$ cat src/rtl/ex_result_stage.sv
// ex_result_stage
//   Execute-stage back end downstream of the 16-bit ALU. Resolves set-condition
//   instructions (SEQ/SLT/SLE/SCO) and conditional branches from the ALU result
//   and flags, maintains the architectural {N,Z,P,CO} flag register, and hands
//   each resolved transaction to the memory stage through a 2-entry
//   valid/ready buffer.
//
// Ports
//   clk, rst                  clock (rising edge), asynchronous active-low reset
//   in_valid / in_ready       upstream handshake; in_ready depends only on state
//   alu_result, alu_n/z/p/co  ALU result (treated as A-B for compares) and flags
//   op_a_msb, op_b_msb        operand sign bits for the signed less-than
//   cond_op                   resolve op: 0 PASS, 1 SEQ, 2 SLT, 3 SLE, 4 SCO,
//                             5 BEQZ, 6 BNEZ, 7 BLTZ, 8 BGEZ, others PASS
//   in_dest, in_wr_en         destination register and write request
//   in_flag_we                load the flag register when accepted
//   out_valid / out_ready     downstream handshake for the head entry
//   out_data, out_dest,
//   out_wr_en, out_taken      resolved head entry
//   flags_q                   architectural flag register {N,Z,P,CO}

module ex_result_stage #(
    parameter int DATA_W = 16,
    parameter int DEST_W = 3,
    parameter int DEPTH  = 2   // the pointer/count logic only supports 2
) (
    input  logic              clk,
    input  logic              rst,
    input  logic              in_valid,
    output logic              in_ready,
    input  logic [DATA_W-1:0] alu_result,
    input  logic              alu_n,
    input  logic              alu_z,
    input  logic              alu_p,
    input  logic              alu_co,
    input  logic              op_a_msb,
    input  logic              op_b_msb,
    input  logic [3:0]        cond_op,
    input  logic [DEST_W-1:0] in_dest,
    input  logic              in_wr_en,
    input  logic              in_flag_we,
    output logic              out_valid,
    input  logic              out_ready,
    output logic [DATA_W-1:0] out_data,
    output logic [DEST_W-1:0] out_dest,
    output logic              out_wr_en,
    output logic              out_taken,
    output logic [3:0]        flags_q
);

    typedef enum logic [3:0] {
        OP_PASS = 4'd0,
        OP_SEQ  = 4'd1,
        OP_SLT  = 4'd2,
        OP_SLE  = 4'd3,
        OP_SCO  = 4'd4,
        OP_BEQZ = 4'd5,
        OP_BNEZ = 4'd6,
        OP_BLTZ = 4'd7,
        OP_BGEZ = 4'd8
    } cond_op_e;

    typedef struct packed {
        logic [DATA_W-1:0] data;
        logic [DEST_W-1:0] dest;
        logic              wr_en;
        logic              taken;
    } entry_t;

    localparam logic [1:0] FULL = 2'(DEPTH);

    // ------------------------------------------------------------------
    // Combinational resolution of the incoming ALU transaction
    // ------------------------------------------------------------------
    logic   lt;
    logic   eq;
    entry_t res;

    // With A-B, the N flag gives the wrong answer when the subtraction
    // overflows; that only happens when the operand signs differ, and then
    // A < B exactly when A is the negative one.
    assign lt = (op_a_msb != op_b_msb) ? op_a_msb : alu_n;
    assign eq = alu_z;

    always_comb begin
        // NOTE: every field gets a default before the case so no path leaves
        // a value unassigned, which would otherwise infer a latch.
        res.data  = alu_result;
        res.dest  = in_dest;
        res.wr_en = in_wr_en;
        res.taken = 1'b0;
        case (cond_op)
            OP_SEQ:  res.data = {{(DATA_W-1){1'b0}}, eq};
            OP_SLT:  res.data = {{(DATA_W-1){1'b0}}, lt};
            OP_SLE:  res.data = {{(DATA_W-1){1'b0}}, lt | eq};
            OP_SCO:  res.data = {{(DATA_W-1){1'b0}}, alu_co};
            OP_BEQZ: begin res.wr_en = 1'b0; res.taken = alu_z;  end
            OP_BNEZ: begin res.wr_en = 1'b0; res.taken = ~alu_z; end
            OP_BLTZ: begin res.wr_en = 1'b0; res.taken = alu_n;  end
            OP_BGEZ: begin res.wr_en = 1'b0; res.taken = ~alu_n; end
            default: ;  // PASS and reserved encodings
        endcase
    end

    // ------------------------------------------------------------------
    // 2-entry circular buffer and flag register
    // ------------------------------------------------------------------
    entry_t     mem_q [DEPTH];
    entry_t     mem_d [DEPTH];
    logic       wr_ptr_q, wr_ptr_d;
    logic       rd_ptr_q, rd_ptr_d;
    logic [1:0] count_q,  count_d;
    logic [3:0] flags_d;
    logic       accept;
    logic       pop;
    entry_t     head;

    // in_ready comes straight from the count register, so there is no
    // combinational path from out_ready back upstream.
    assign in_ready  = (count_q != FULL);
    assign out_valid = (count_q != 2'd0);
    assign accept    = in_valid & in_ready;
    assign pop       = out_valid & out_ready;

    assign head      = mem_q[rd_ptr_q];
    assign out_data  = head.data;
    assign out_dest  = head.dest;
    assign out_wr_en = head.wr_en;
    assign out_taken = head.taken;

    always_comb begin
        mem_d = mem_q;
        if (accept) begin
            mem_d[wr_ptr_q] = res;
        end
        // 1-bit pointers wrap 1 -> 0 naturally.
        wr_ptr_d = wr_ptr_q ^ accept;
        rd_ptr_d = rd_ptr_q ^ pop;
        count_d  = count_q + {1'b0, accept} - {1'b0, pop};
        flags_d  = (accept && in_flag_we) ? {alu_n, alu_z, alu_p, alu_co} : flags_q;
    end

    // NOTE: state uses non-blocking assignments so every flop samples the
    // pre-edge values, independent of statement order.
    always_ff @(posedge clk or negedge rst) begin
        if (!rst) begin
            wr_ptr_q <= 1'b0;
            rd_ptr_q <= 1'b0;
            count_q  <= 2'd0;
            flags_q  <= 4'd0;
            // NOTE: the entry storage is reset too, because the outputs are
            // driven from it directly and must read zero out of reset.
            for (int i = 0; i < DEPTH; i++) begin
                mem_q[i] <= '0;
            end
        end else begin
            wr_ptr_q <= wr_ptr_d;
            rd_ptr_q <= rd_ptr_d;
            count_q  <= count_d;
            flags_q  <= flags_d;
            mem_q    <= mem_d;
        end
    end

endmodule

$ cat config.mk
export PLATFORM = ihp-sg13g2
export DESIGN_NAME = ex_result_stage
export DESIGN_NICKNAME = d
export VERILOG_FILES = /design/src/rtl/ex_result_stage.sv
export SDC_FILE = /design/constraint.sdc
export NUM_CORES = 1
export LEC_CHECK = 0
export ABC_AREA = 1
export ABC_CLOCK_PERIOD_IN_PS = 900
export BUFFER_PORTS_ARGS = -buffer_cell sg13g2_buf_2
export CAP_MARGIN = 5
export CORE_MARGIN = 20
export CORE_UTILIZATION = 40
export CTS_CLUSTER_SIZE = 4
export DETAILED_ROUTE_END_ITERATION = 12
export HOLD_SLACK_MARGIN = 0.03
export PLACE_DENSITY_LB_ADDON = 0.1
export SLEW_MARGIN = 10
export SYNTH_ARGS = -nofsm -noshare
export SYNTH_HDL_FRONTEND = slang
export SYNTH_SLANG_ARGS = --single-unit
$ cat constraint.sdc
create_clock -name clk -period 0.9 [get_ports clk]
set_clock_uncertainty 0.05 [all_clocks]
set_input_delay 0.045 -clock clk [delete_from_list [all_inputs] [get_ports clk]]
set_output_delay 0.045 -clock clk [all_outputs]
set_load 0.03 [all_outputs]
==> flow_summary.json, run 1 <==
{
  "synth_nets": 282,
  "final-instance-count-excl-fill": 394,
  "core-area_um2": 10900,
  "timing.critical_path.max_delay_family": "simple AND/OR/NAND/NOR gates",
  "port_buffers": 61,
  "end_kind": "flop",
  "crit_slowest_cell": "sg13g2_dfrbpq_2",
  "finalSetupViolations": 62,
  "min-delay-path-class": "input port to flop",
  "rsz0062_at_grt": "yes",
  "post_route_cells_drive_above_1_share": 0.497,
  "clockRootBuffer": "sg13g2_buf_4",
  "synthesis.area_um2": 4570,
  "worstSetupPathType": "flop to flop",
  "max_clock_freq_mhz": 1010,
  "slowest_delay_ns": 0.20,
  "timing_worst_slew_pin_value_ns": 0.221,
  "count_of_buffer_and_inverter_cells_on_the_critical_path": 3,
  "synth.ff_latch_count": 50,
  "detailedPlacementHpwl_um": 6910,
  "timing.critical_path.fanout_max": 8,
  "finalMaxSlewViolations": 0,
  "tritoncts.num_buffers": 9,
  "grt_first_pass_wirelength_um": 14700,
  "drtIter0Drc": 48,
  "timing.final.ws_setup_ns": -0.0874,
  "post_synth_num_cell_types": 19,
  "cts-htree-levels": 3,
  "die_h_um": 147,
  "finalWirelength_um": 9200,
  "nWellTaps": 0,
  "route.metal3.wl_um": 3980,
  "vias": 2018,
  "detail_route.first_pass.iterations": 4,
  "failed_checks": "setup timing",
  "synth-seq-area-share": 0.536,
  "post-route-period-util": 1.10,
  "synth_cells": 247,
  "drc": 0,
  "place_inst": 337,
  "number_of_max_fanout_violations_in_the_final_report": 0,
  "max-cap-violations": 0,
  "post-route-min-period_ns": 0.987,
  "synthesis.yosys.warnings": 1,
  "viasPerCell": 5.12,
  "num_rows": 27,
  "layout.nets": 424,
  "power.ir.vdd_worst_uv": 35300,
  "fillerInstances": 552,
  "die_footprint_um2": 21600,
  "wl_metal4_um": 44,
  "cts_tree": "built",
  "detail_route.wirelength.metal2_um": 5180,
  "crit_chain": "inv_4, nand2_2, nand2_2, nor2_2, buf_8, buf_16, nor2_2, a21oi_2",
  "maximum_root_to_sink_buffer_count": 2,
  "startpoint_type": "flop",
  "slew_headroom": 0.912,
  "insertedDiodeCount": 0,
  "power.static_leakage_nw": 321,
  "die_w_um": 147,
  "design_area_um2": 6790,
  "pwr_density_cell_nw_per_um2": 1620,
  "wl_per_cell_um": 23.3,
  "numClockSinks": 50,
  "ioPinCount": 62,
  "antenna_left": 0,
  "dpl_cell_area_um2": 5520,
  "fin_util": 0.624,
  "antenna_found_initial": 0,
  "clk-insertion-delay-late_ns": 0.23,
  "worst_setup_hold_path_clk_slew_ns": 0.05,
  "via_count_of_the_first_global_routing_pass": 2389,
  "required_ns": 0.96,
  "grt_remaining_overflow": 0,
  "grt_start_max_net_pins": 9,
  "crit_arrival_ns": 1.05,
  "gpl.final_weighted_congestion": 0.502,
  "avgSynthCellArea_um2": 18.5,
  "starting_density": 0.420,
  "synthToLayoutAreaGrowth_pct": 48.4,
  "run_status": "complete, but fails checks",
  "groute.usage.overall": 0.0608,
  "hold_viol_final": 0
}
[stage by stage]
| stage | TNS (ns) | hold slack, ns | power (mW) | setup WS (ns) |
|---|---|---|---|---|
| detailed placement | -0.409 | 0.169 | 9.04 | -0.0358 |
| global route | -6.73 | 0.0399 | 11.6 | -0.142 |
| finish | -2.81 | 0.0478 | 11.0 | -0.0874 |
| global placement | -0.0255 | 0.166 | 8.98 | -0.00954 |
| CTS | -2.56 | 0.0313 | 10.7 | -0.0957 |
| floorplan | -1.80 | 0.0877 | 7.67 | -0.0707 |
[metal layers]
metal / GRT usage / up-vias / share of wire
Metal2: 0.154 / 879 / 0.56
Metal4: 0 / 0 / 0.0048
Metal3: 0.0961 / 8 / 0.43
Metal1: - / 1131 / -
Metal5: 0 / - / 0
[where the power goes]
| part | internal (mW) | switching, mW |
|---|---|---|
| sequential | 4.51 | 0.448 |
| clock | 0.401 | 0.496 |
| combinational | 2.78 | 2.37 |
[cell type report]
class / instances / area, µm² / share of cell area
clock buffers: 10 / 138 / 0.0203
clock inverters: 6 / 32.7 / 0.00481
inverters: 16 / 99.8 / 0.0147
multi-input cells: 169 / 1990 / 0.293
flip-flops and latches: 50 / 2450 / 0.362
repair buffers: 143 / 2070 / 0.305
[state kept, by name, summed over array words and instances (netlist names)]
| name | count |
|---|---|
| rd_ptr_q | 1 |
| count_q | 2 |
| mem_q | 42 |
| wr_ptr_q | 1 |
| flags_q | 4 |
[path summary, 6_finish.rpt]
check	start	to	slack [ns]	cells after the start
worst max register to register	count_q[0]	mem_q[7]	-0.09	8
max in group asynchronous	rst	mem_q[11]	0.09	4
min in group asynchronous	rst	mem_q[16]	0.39	2
worst max-delay path	count_q[0]	mem_q[7]	-0.09	8
worst min register to register	mem_q[5]	mem_q[5]	0.24	2
worst min-delay path	in_flag_we	flags_q[3]	0.05	4
[tightest hold or removal path, delay by kind of cell]
kind / cells / cell delay, ns
buffers and inverters: 2 / 0.15
and+or+nand+nor: 1 / 0.04
AOI/OAI and AO/OA: 1 / 0.06
[cell usage after synthesis, drive strengths merged]
cell type   n  area [µm²]
mux2       24         435
dfrbpq     50        2450
xor2        1        14.5
a21oi      34         396
buf        12         223
o21ai       9        81.6
nand3       6        54.4
xnor2       5        72.6
nand2      51         399
nor2b       2        18.1
nor2       37         334
inv        16        94.3
[logic make-up after synthesis]
group                     count (synthesis)  synth area share
DFF                                      50             0.536
and+or+nand+nor                          96             0.176
buffers and inverters                    28            0.0694
xor gates and xnor gates                  6            0.0190
muxes                                    24            0.0952
AOI/OAI and AO/OA                        43             0.104
[cells in the final DEF (no fill, tap or decap), drive strengths merged]
cell,n
nand3,6
nor2,37
a21oi,34
nor2b,2
nand2,51
xnor2,5
buf,129
dlygate4sd3,24
dfrbpq,50
o21ai,9
inv,22
mux2,24
xor2,1
[timing repair]
item | in CTS | in global routing
hold endpoints to repair | 45 | 0
hold buffers | 24 | 0
setup buffers | 12 | 12
cloned | 0 | 0
setup endpoints to repair | 56 | 70
pin swaps | 7 | 13
gates resized for setup | 47 | 41
Power figures use the tool's default switching activity.
==> inputs of run 2 (changes only) <==
CORE_ASPECT_RATIO = 0.5   (was not set)
==> run 2 against run 1 <==
Effect of this change:
- the run still ends with setup timing unresolved
- via count shrank 0.55%
- register-to-register slack gained 0.07 ns
- core utilization shrank 0.13 points
- critical path depth is the same
- clock-buffer cell count shrank 1
- die area grew 2.4%
- final cell count shrank 3.0%
- first-iteration DRC count grew 8.3%
- sequential power is essentially flat
- routed wire length shrank 1.3%
- setup slack gained 0.066 ns
- combinational power is essentially flat
- critical endpoint is now mem_q[41]
- largest cell class unchanged
==> flow_summary.json, run 2 (synthesis gave the netlist of run 1 again) <==
{
  "crit_arrival_ns": 0.93,
  "setup.worst_path.start": "count_q[0]",
  "slew_headroom": 0.910,
  "starting_density": 0.422,
  "die_footprint_um2": 22100,
  "grt_remaining_overflow": 0,
  "die_w_um": 191,
  "startpoint_type": "flop",
  "core-area_um2": 10800,
  "final-instance-count-excl-fill": 382,
  "nWellTaps": 0,
  "critical_path.reg2reg.startpoint": "count_q[0]",
  "fillerInstances": 541,
  "max_flop_register": "mem_q",
  "grt_start_max_net_pins": 9,
  "finalSetupViolations": 45,
  "gpl.final_weighted_congestion": 0.525,
  "power.ir.vdd_worst_uv": 10800,
  "cts-htree-levels": 3,
  "detailedPlacementHpwl_um": 6670,
  "finalWirelength_um": 9080,
  "required_ns": 0.91,
  "via_count_of_the_first_global_routing_pass": 2292,
  "timing.final.ws_setup_ns": -0.0217,
  "power.static_leakage_nw": 323,
  "largest_register_ff_count": 42,
  "leading_cell_types_in_the_layout_fill_and_taps_excluded": "48 x sg13g2_buf_2, 47 x sg13g2_dfrbpq_1, 39 x sg13g2_nand2_1",
  "final_common_cell": "sg13g2_buf_2",
  "total_negative_setup_slacks_ns": -0.409,
  "finalMaxSlewViolations": 0,
  "worstSetupPathType": "flop to flop",
  "wl_per_cell_um": 23.8,
  "grt_first_pass_wirelength_um": 14200,
  "metal3_usage": 0.0960,
  "tritoncts.num_buffers": 9,
  "die_h_um": 116,
  "vias": 2007,
  "clk-insertion-delay-late_ns": 0.17,
  "rsz0062_at_grt": "yes",
  "pwr_density_cell_nw_per_um2": 1700,
  "post-route-period-util": 1.02,
  "num_rows": 19,
  "hold_viol_final": 0,
  "timing.critical_path.fanout_max": 8,
  "drtIter0Drc": 52,
  "post-route-min-period_ns": 0.922,
  "detail_route.first_pass.iterations": 4,
  "antenna_left": 0,
  "layout.nets": 413,
  "busiest_layer": "Metal2",
  "timing_worst_slew_pin_value_ns": 0.225,
  "groute.usage.overall": 0.0558,
  "number_of_max_fanout_violations_in_the_final_report": 0,
  "numClockSinks": 50,
  "viasPerCell": 5.25,
  "cts_tree": "built",
  "failed_checks": "setup timing",
  "metal2_usage": 0.131,
  "worstHoldStart": "alu_n",
  "drc": 0,
  "reg2reg_slack_ns": -0.02,
  "r2r.worst_path.cells": 8,
  "run_status": "complete, but fails checks",
  "max-cap-violations": 0,
  "synthToLayoutAreaGrowth_pct": 47.4,
  "grtUsagemetal4": 0,
  "worst_setup_hold_path_clk_slew_ns": 0.03,
  "antenna_found_initial": 0,
  "ioPinCount": 62,
  "min-delay-path-class": "input port to flop",
  "post_route_cells_drive_above_1_share": 0.487,
  "post-layout-total-power_mw": 11.4,
  "port_buffers": 61,
  "critical_path.endpoint": "mem_q[41]",
  "insertedDiodeCount": 0,
  "maximum_root_to_sink_buffer_count": 2,
  "layout_top_registers": "mem_q (42), flags_q (4), count_q (2)",
  "end_kind": "flop",
  "clockRootBuffer": "sg13g2_buf_8",
  "max_clock_freq_mhz": 1090,
  "place_inst": 335,
  "worst_r2r_endpoint": "mem_q[41]"
}
[run 2: area by class of cell]
cell class,count,area (µm²),share of cell area
clock buffers,9,212,0.0315
inverters,16,96.2,0.0143
multi-input cells,169,1950,0.290
clock inverters,6,32.7,0.00485
repair buffers,132,1990,0.295
flip-flops and latches,50,2450,0.364
[run 2: power by group]
group / switching (mW) / total [mW] / internal (mW)
logic: 2.32 / 5.13 / 2.81
clock network: 0.576 / 1.33 / 0.756
registers: 0.460 / 4.98 / 4.52
[run 2: per-layer routing]
metal   wire length [µm]  part of all wire  vias to the layer above
Metal1                 -                 -                     1116
Metal5                 0                 0                        -
Metal4                42            0.0046                        0
Metal3              4180              0.46                       12
Metal2              4860              0.54                      879
[run 2: worst min path at each step]
stage            endpoint  cells past startpoint  slack, ns
3_5_place_dp    mem_q[25]                      3       0.17
6_report       flags_q[3]                      3       0.04
5_1_grt        flags_q[3]                      3       0.07
4_1_cts        flags_q[3]                      3       0.05
2_1_floorplan  count_q[1]                      0       0.09
3_3_place_gp    mem_q[25]                      3       0.17
[run 2: critical path: stages (launching register included)]
cell and delay, ns:
sg13g2_dfrbpq_2 0.20, sg13g2_inv_4 0.03, sg13g2_nand2_2 0.03, sg13g2_nand2_2 0.07, sg13g2_nor2_2 0.12, sg13g2_buf_8 0.13
sg13g2_buf_16 0.08, sg13g2_nor2_2 0.03, sg13g2_a21oi_2 0.06
[run 2: through the flow]
stage	setup slack, ns	util	area (µm²)	hold slack (ns)
finish	-0.0217	0.623	6740	0.0441
floorplan	-0.0707	-	4650	0.0877
global placement	-0.0174	0.508	5500	0.167
CTS	-0.0398	0.601	6500	0.0459
detailed placement	-0.0473	0.508	5500	0.173
global route	-0.0833	0.623	6740	0.0692
[run 2: repair_timing]
item	in CTS	in global routing
hold endpoints to repair	40	0
endpoints found under the setup margin	54	68
setup buffers	8	5
pin swaps	6	7
gates resized for setup	44	35
hold buffers	22	0
==> inputs of run 3 (changes only) <==
--- a/config.mk
+++ b/config.mk
@@ -11,5 +11,4 @@
 export CAP_MARGIN = 5
 export CORE_ASPECT_RATIO = 0.5
-export CORE_MARGIN = 20
 export CORE_UTILIZATION = 40
 export CTS_CLUSTER_SIZE = 4
@@ -17,4 +16,5 @@
 export HOLD_SLACK_MARGIN = 0.03
 export PLACE_DENSITY_LB_ADDON = 0.1
+export REMOVE_ABC_BUFFERS = 1
 export SLEW_MARGIN = 10
 export SYNTH_ARGS = -nofsm -noshare
--- a/constraint.sdc
+++ b/constraint.sdc
@@ -3,3 +3,3 @@
 set_input_delay 0.045 -clock clk [delete_from_list [all_inputs] [get_ports clk]]
 set_output_delay 0.045 -clock clk [all_outputs]
-set_load 0.03 [all_outputs]
+set_load 0.1 [all_outputs]
==> run 3 against run 2 <==
Effect of this change:
- the run still ends with setup timing unresolved
- clock power barely moved
- global-route usage rose by 0.70 points
- via count grew 5.6%
==> flow_summary.json, run 3 (synthesis gave the netlist of run 1 again) <==
{
  "run_status": "complete, but fails checks",
  "failed_checks": "setup timing",
  "finalMaxSlewViolations": 0,
  "starting_density": 0.422,
  "required_ns": 0.81,
  "synthToLayoutAreaGrowth_pct": 66.7,
  "layout_top_registers": "mem_q (42), flags_q (4), count_q (2)",
  "insertedDiodeCount": 0,
  "die_footprint_um2": 20600,
  "crit_chain": "buf_8, buf_1, buf_8, mux2_1, buf_8",
  "grt_first_pass_wirelength_um": 14700,
  "clk-insertion-delay-late_ns": 0.17,
  "end_kind": "output pin",
  "gpl.final_weighted_congestion": 0.534,
  "viasPerCell": 5.41,
  "count_of_buffer_and_inverter_cells_on_the_critical_path": 4,
  "startpoint_type": "flop",
  "power.static_leakage_nw": 301,
  "die_h_um": 111,
  "power.ir.vdd_worst_uv": 21600,
  "leading_cell_types_in_the_layout_fill_and_taps_excluded": "47 x sg13g2_dfrbpq_1, 42 x sg13g2_buf_2, 34 x sg13g2_nand2_1",
  "slew_headroom": 0.909,
  "number_of_max_fanout_violations_in_the_final_report": 0,
  "grt_remaining_overflow": 0,
  "die_w_um": 186,
  "max_clock_freq_mhz": 1010,
  "nWellTaps": 0,
  "pwr_density_cell_nw_per_um2": 2110,
  "crit_slowest_cell": "sg13g2_dfrbpq_2",
  "clockRootBuffer": "sg13g2_buf_8",
  "fillerInstances": 454,
  "worstSetupPathType": "flop to output pin",
  "critical-path-top-cell-by-count": "sg13g2_buf_8",
  "cts-htree-levels": 3,
  "post_route_cells_drive_above_1_share": 0.518,
  "post-route-min-period_ns": 0.986,
  "cp_num_cells": 5,
  "groute.usage.overall": 0.0628,
  "slowest_delay_ns": 0.20,
  "detail_route.first_pass.iterations": 4,
  "timing.final.ws_setup_ns": -0.0861,
  "timing_worst_slew_pin_value_ns": 0.227,
  "worst_setup_hold_path_clk_slew_ns": 0.03,
  "r2r.worst_path.cells": 7,
  "max-cap-violations": 0,
  "post-place-ws_ns": -0.0874,
  "wl_per_cell_um": 23.9,
  "post-route-period-util": 1.10,
  "final_common_cell": "sg13g2_dfrbpq_1",
  "maximum_root_to_sink_buffer_count": 2,
  "grt_start_max_net_pins": 9,
  "detailedPlacementHpwl_um": 6650,
  "num_rows": 19,
  "finalSetupViolations": 42,
  "numClockSinks": 50,
  "crit_arrival_ns": 0.89,
  "ioPinCount": 62,
  "drtIter0Drc": 87,
  "max_flop_register": "mem_q",
  "timing.critical_path.fanout_max": 4,
  "drc": 0,
  "port_buffers": 61,
  "layout.nets": 423,
  "timing.critical_path.max_delay_family": "buffers and inverters",
  "antenna_left": 0,
  "core-area_um2": 10800,
  "rsz0062_at_grt": "yes",
  "finalWirelength_um": 9360,
  "largest_register_ff_count": 42,
  "cts_tree": "built",
  "whs_ns": 0.0606,
  "via_count_of_the_first_global_routing_pass": 2333,
  "vias": 2120,
  "tritoncts.num_buffers": 9,
  "min-delay-path-class": "input port to flop",
  "fin_util": 0.704,
  "antenna_found_initial": 0,
  "hold_viol_final": 0,
  "whs_path_depth": 3
}
[run 3: tightest hold or removal path, cell delays in order]
cell and delay [ns]:
sg13g2_buf_2 0.07, sg13g2_inv_1 0.07, sg13g2_o21ai_1 0.07
[run 3: layer usage]
| metal | track usage | wire (µm) |
|---|---|---|
| Metal2 | 0.150 | 5120 |
| Metal3 | 0.106 | 4160 |
| Metal4 | 0 | 81 |
| Metal5 | 0 | 0 |
[run 3: cell type report]
cell class | instances | area [µm²] | area share
Clock buffer | 9 | 212 | 0.0279
Sequential cell | 50 | 2450 | 0.322
Inverter | 16 | 99.8 | 0.0131
Timing Repair Buffer | 142 | 2830 | 0.372
Multi-Input combinational cell | 169 | 1990 | 0.261
Clock inverter | 6 | 32.7 | 0.00428
[run 3: path summary, 6_finish.rpt]
check / start / to / slack (ns)
setup reg to reg: count_q[0] / mem_q[4] / -0.04
setup / recovery: rd_ptr_q / out_data[12] / -0.09
max in group asynchronous: rst / mem_q[6] / 0.42
min in group asynchronous: rst / mem_q[14] / 0.18
hold / removal: alu_n / flags_q[3] / 0.06
hold reg to reg: flags_q[3] / flags_q[3] / 0.24
[run 3: through the flow]
step / total power [mW] / area [µm²] / TNS [ns] / instances
floorplan: 9.30 / 4350 / -30.66 / 235
global placement: 13.2 / 6180 / -0.204 / 336
detailed placement: 13.3 / 6180 / -1.24 / 336
CTS: 15.5 / 7200 / -1.70 / 386
global route: 16.7 / 7620 / -3.68 / 392
finish: 16.1 / 7620 / -1.03 / 392
[run 3: timing repair]
| action | CTS | global route |
|---|---|---|
| endpoints found under the hold margin | 39 | 0 |
| pin swaps | 7 | 8 |
| gates resized for setup | 44 | 57 |
| endpoints found under the setup margin | 61 | 69 |
| setup buffers | 13 | 9 |
| hold buffers | 22 | 0 |
[run 3: report_power, final]
part	switching [mW]	internal, mW
sequential	0.429	4.52
clock	0.565	0.756
combinational	4.79	5.04
total	5.78	10.3
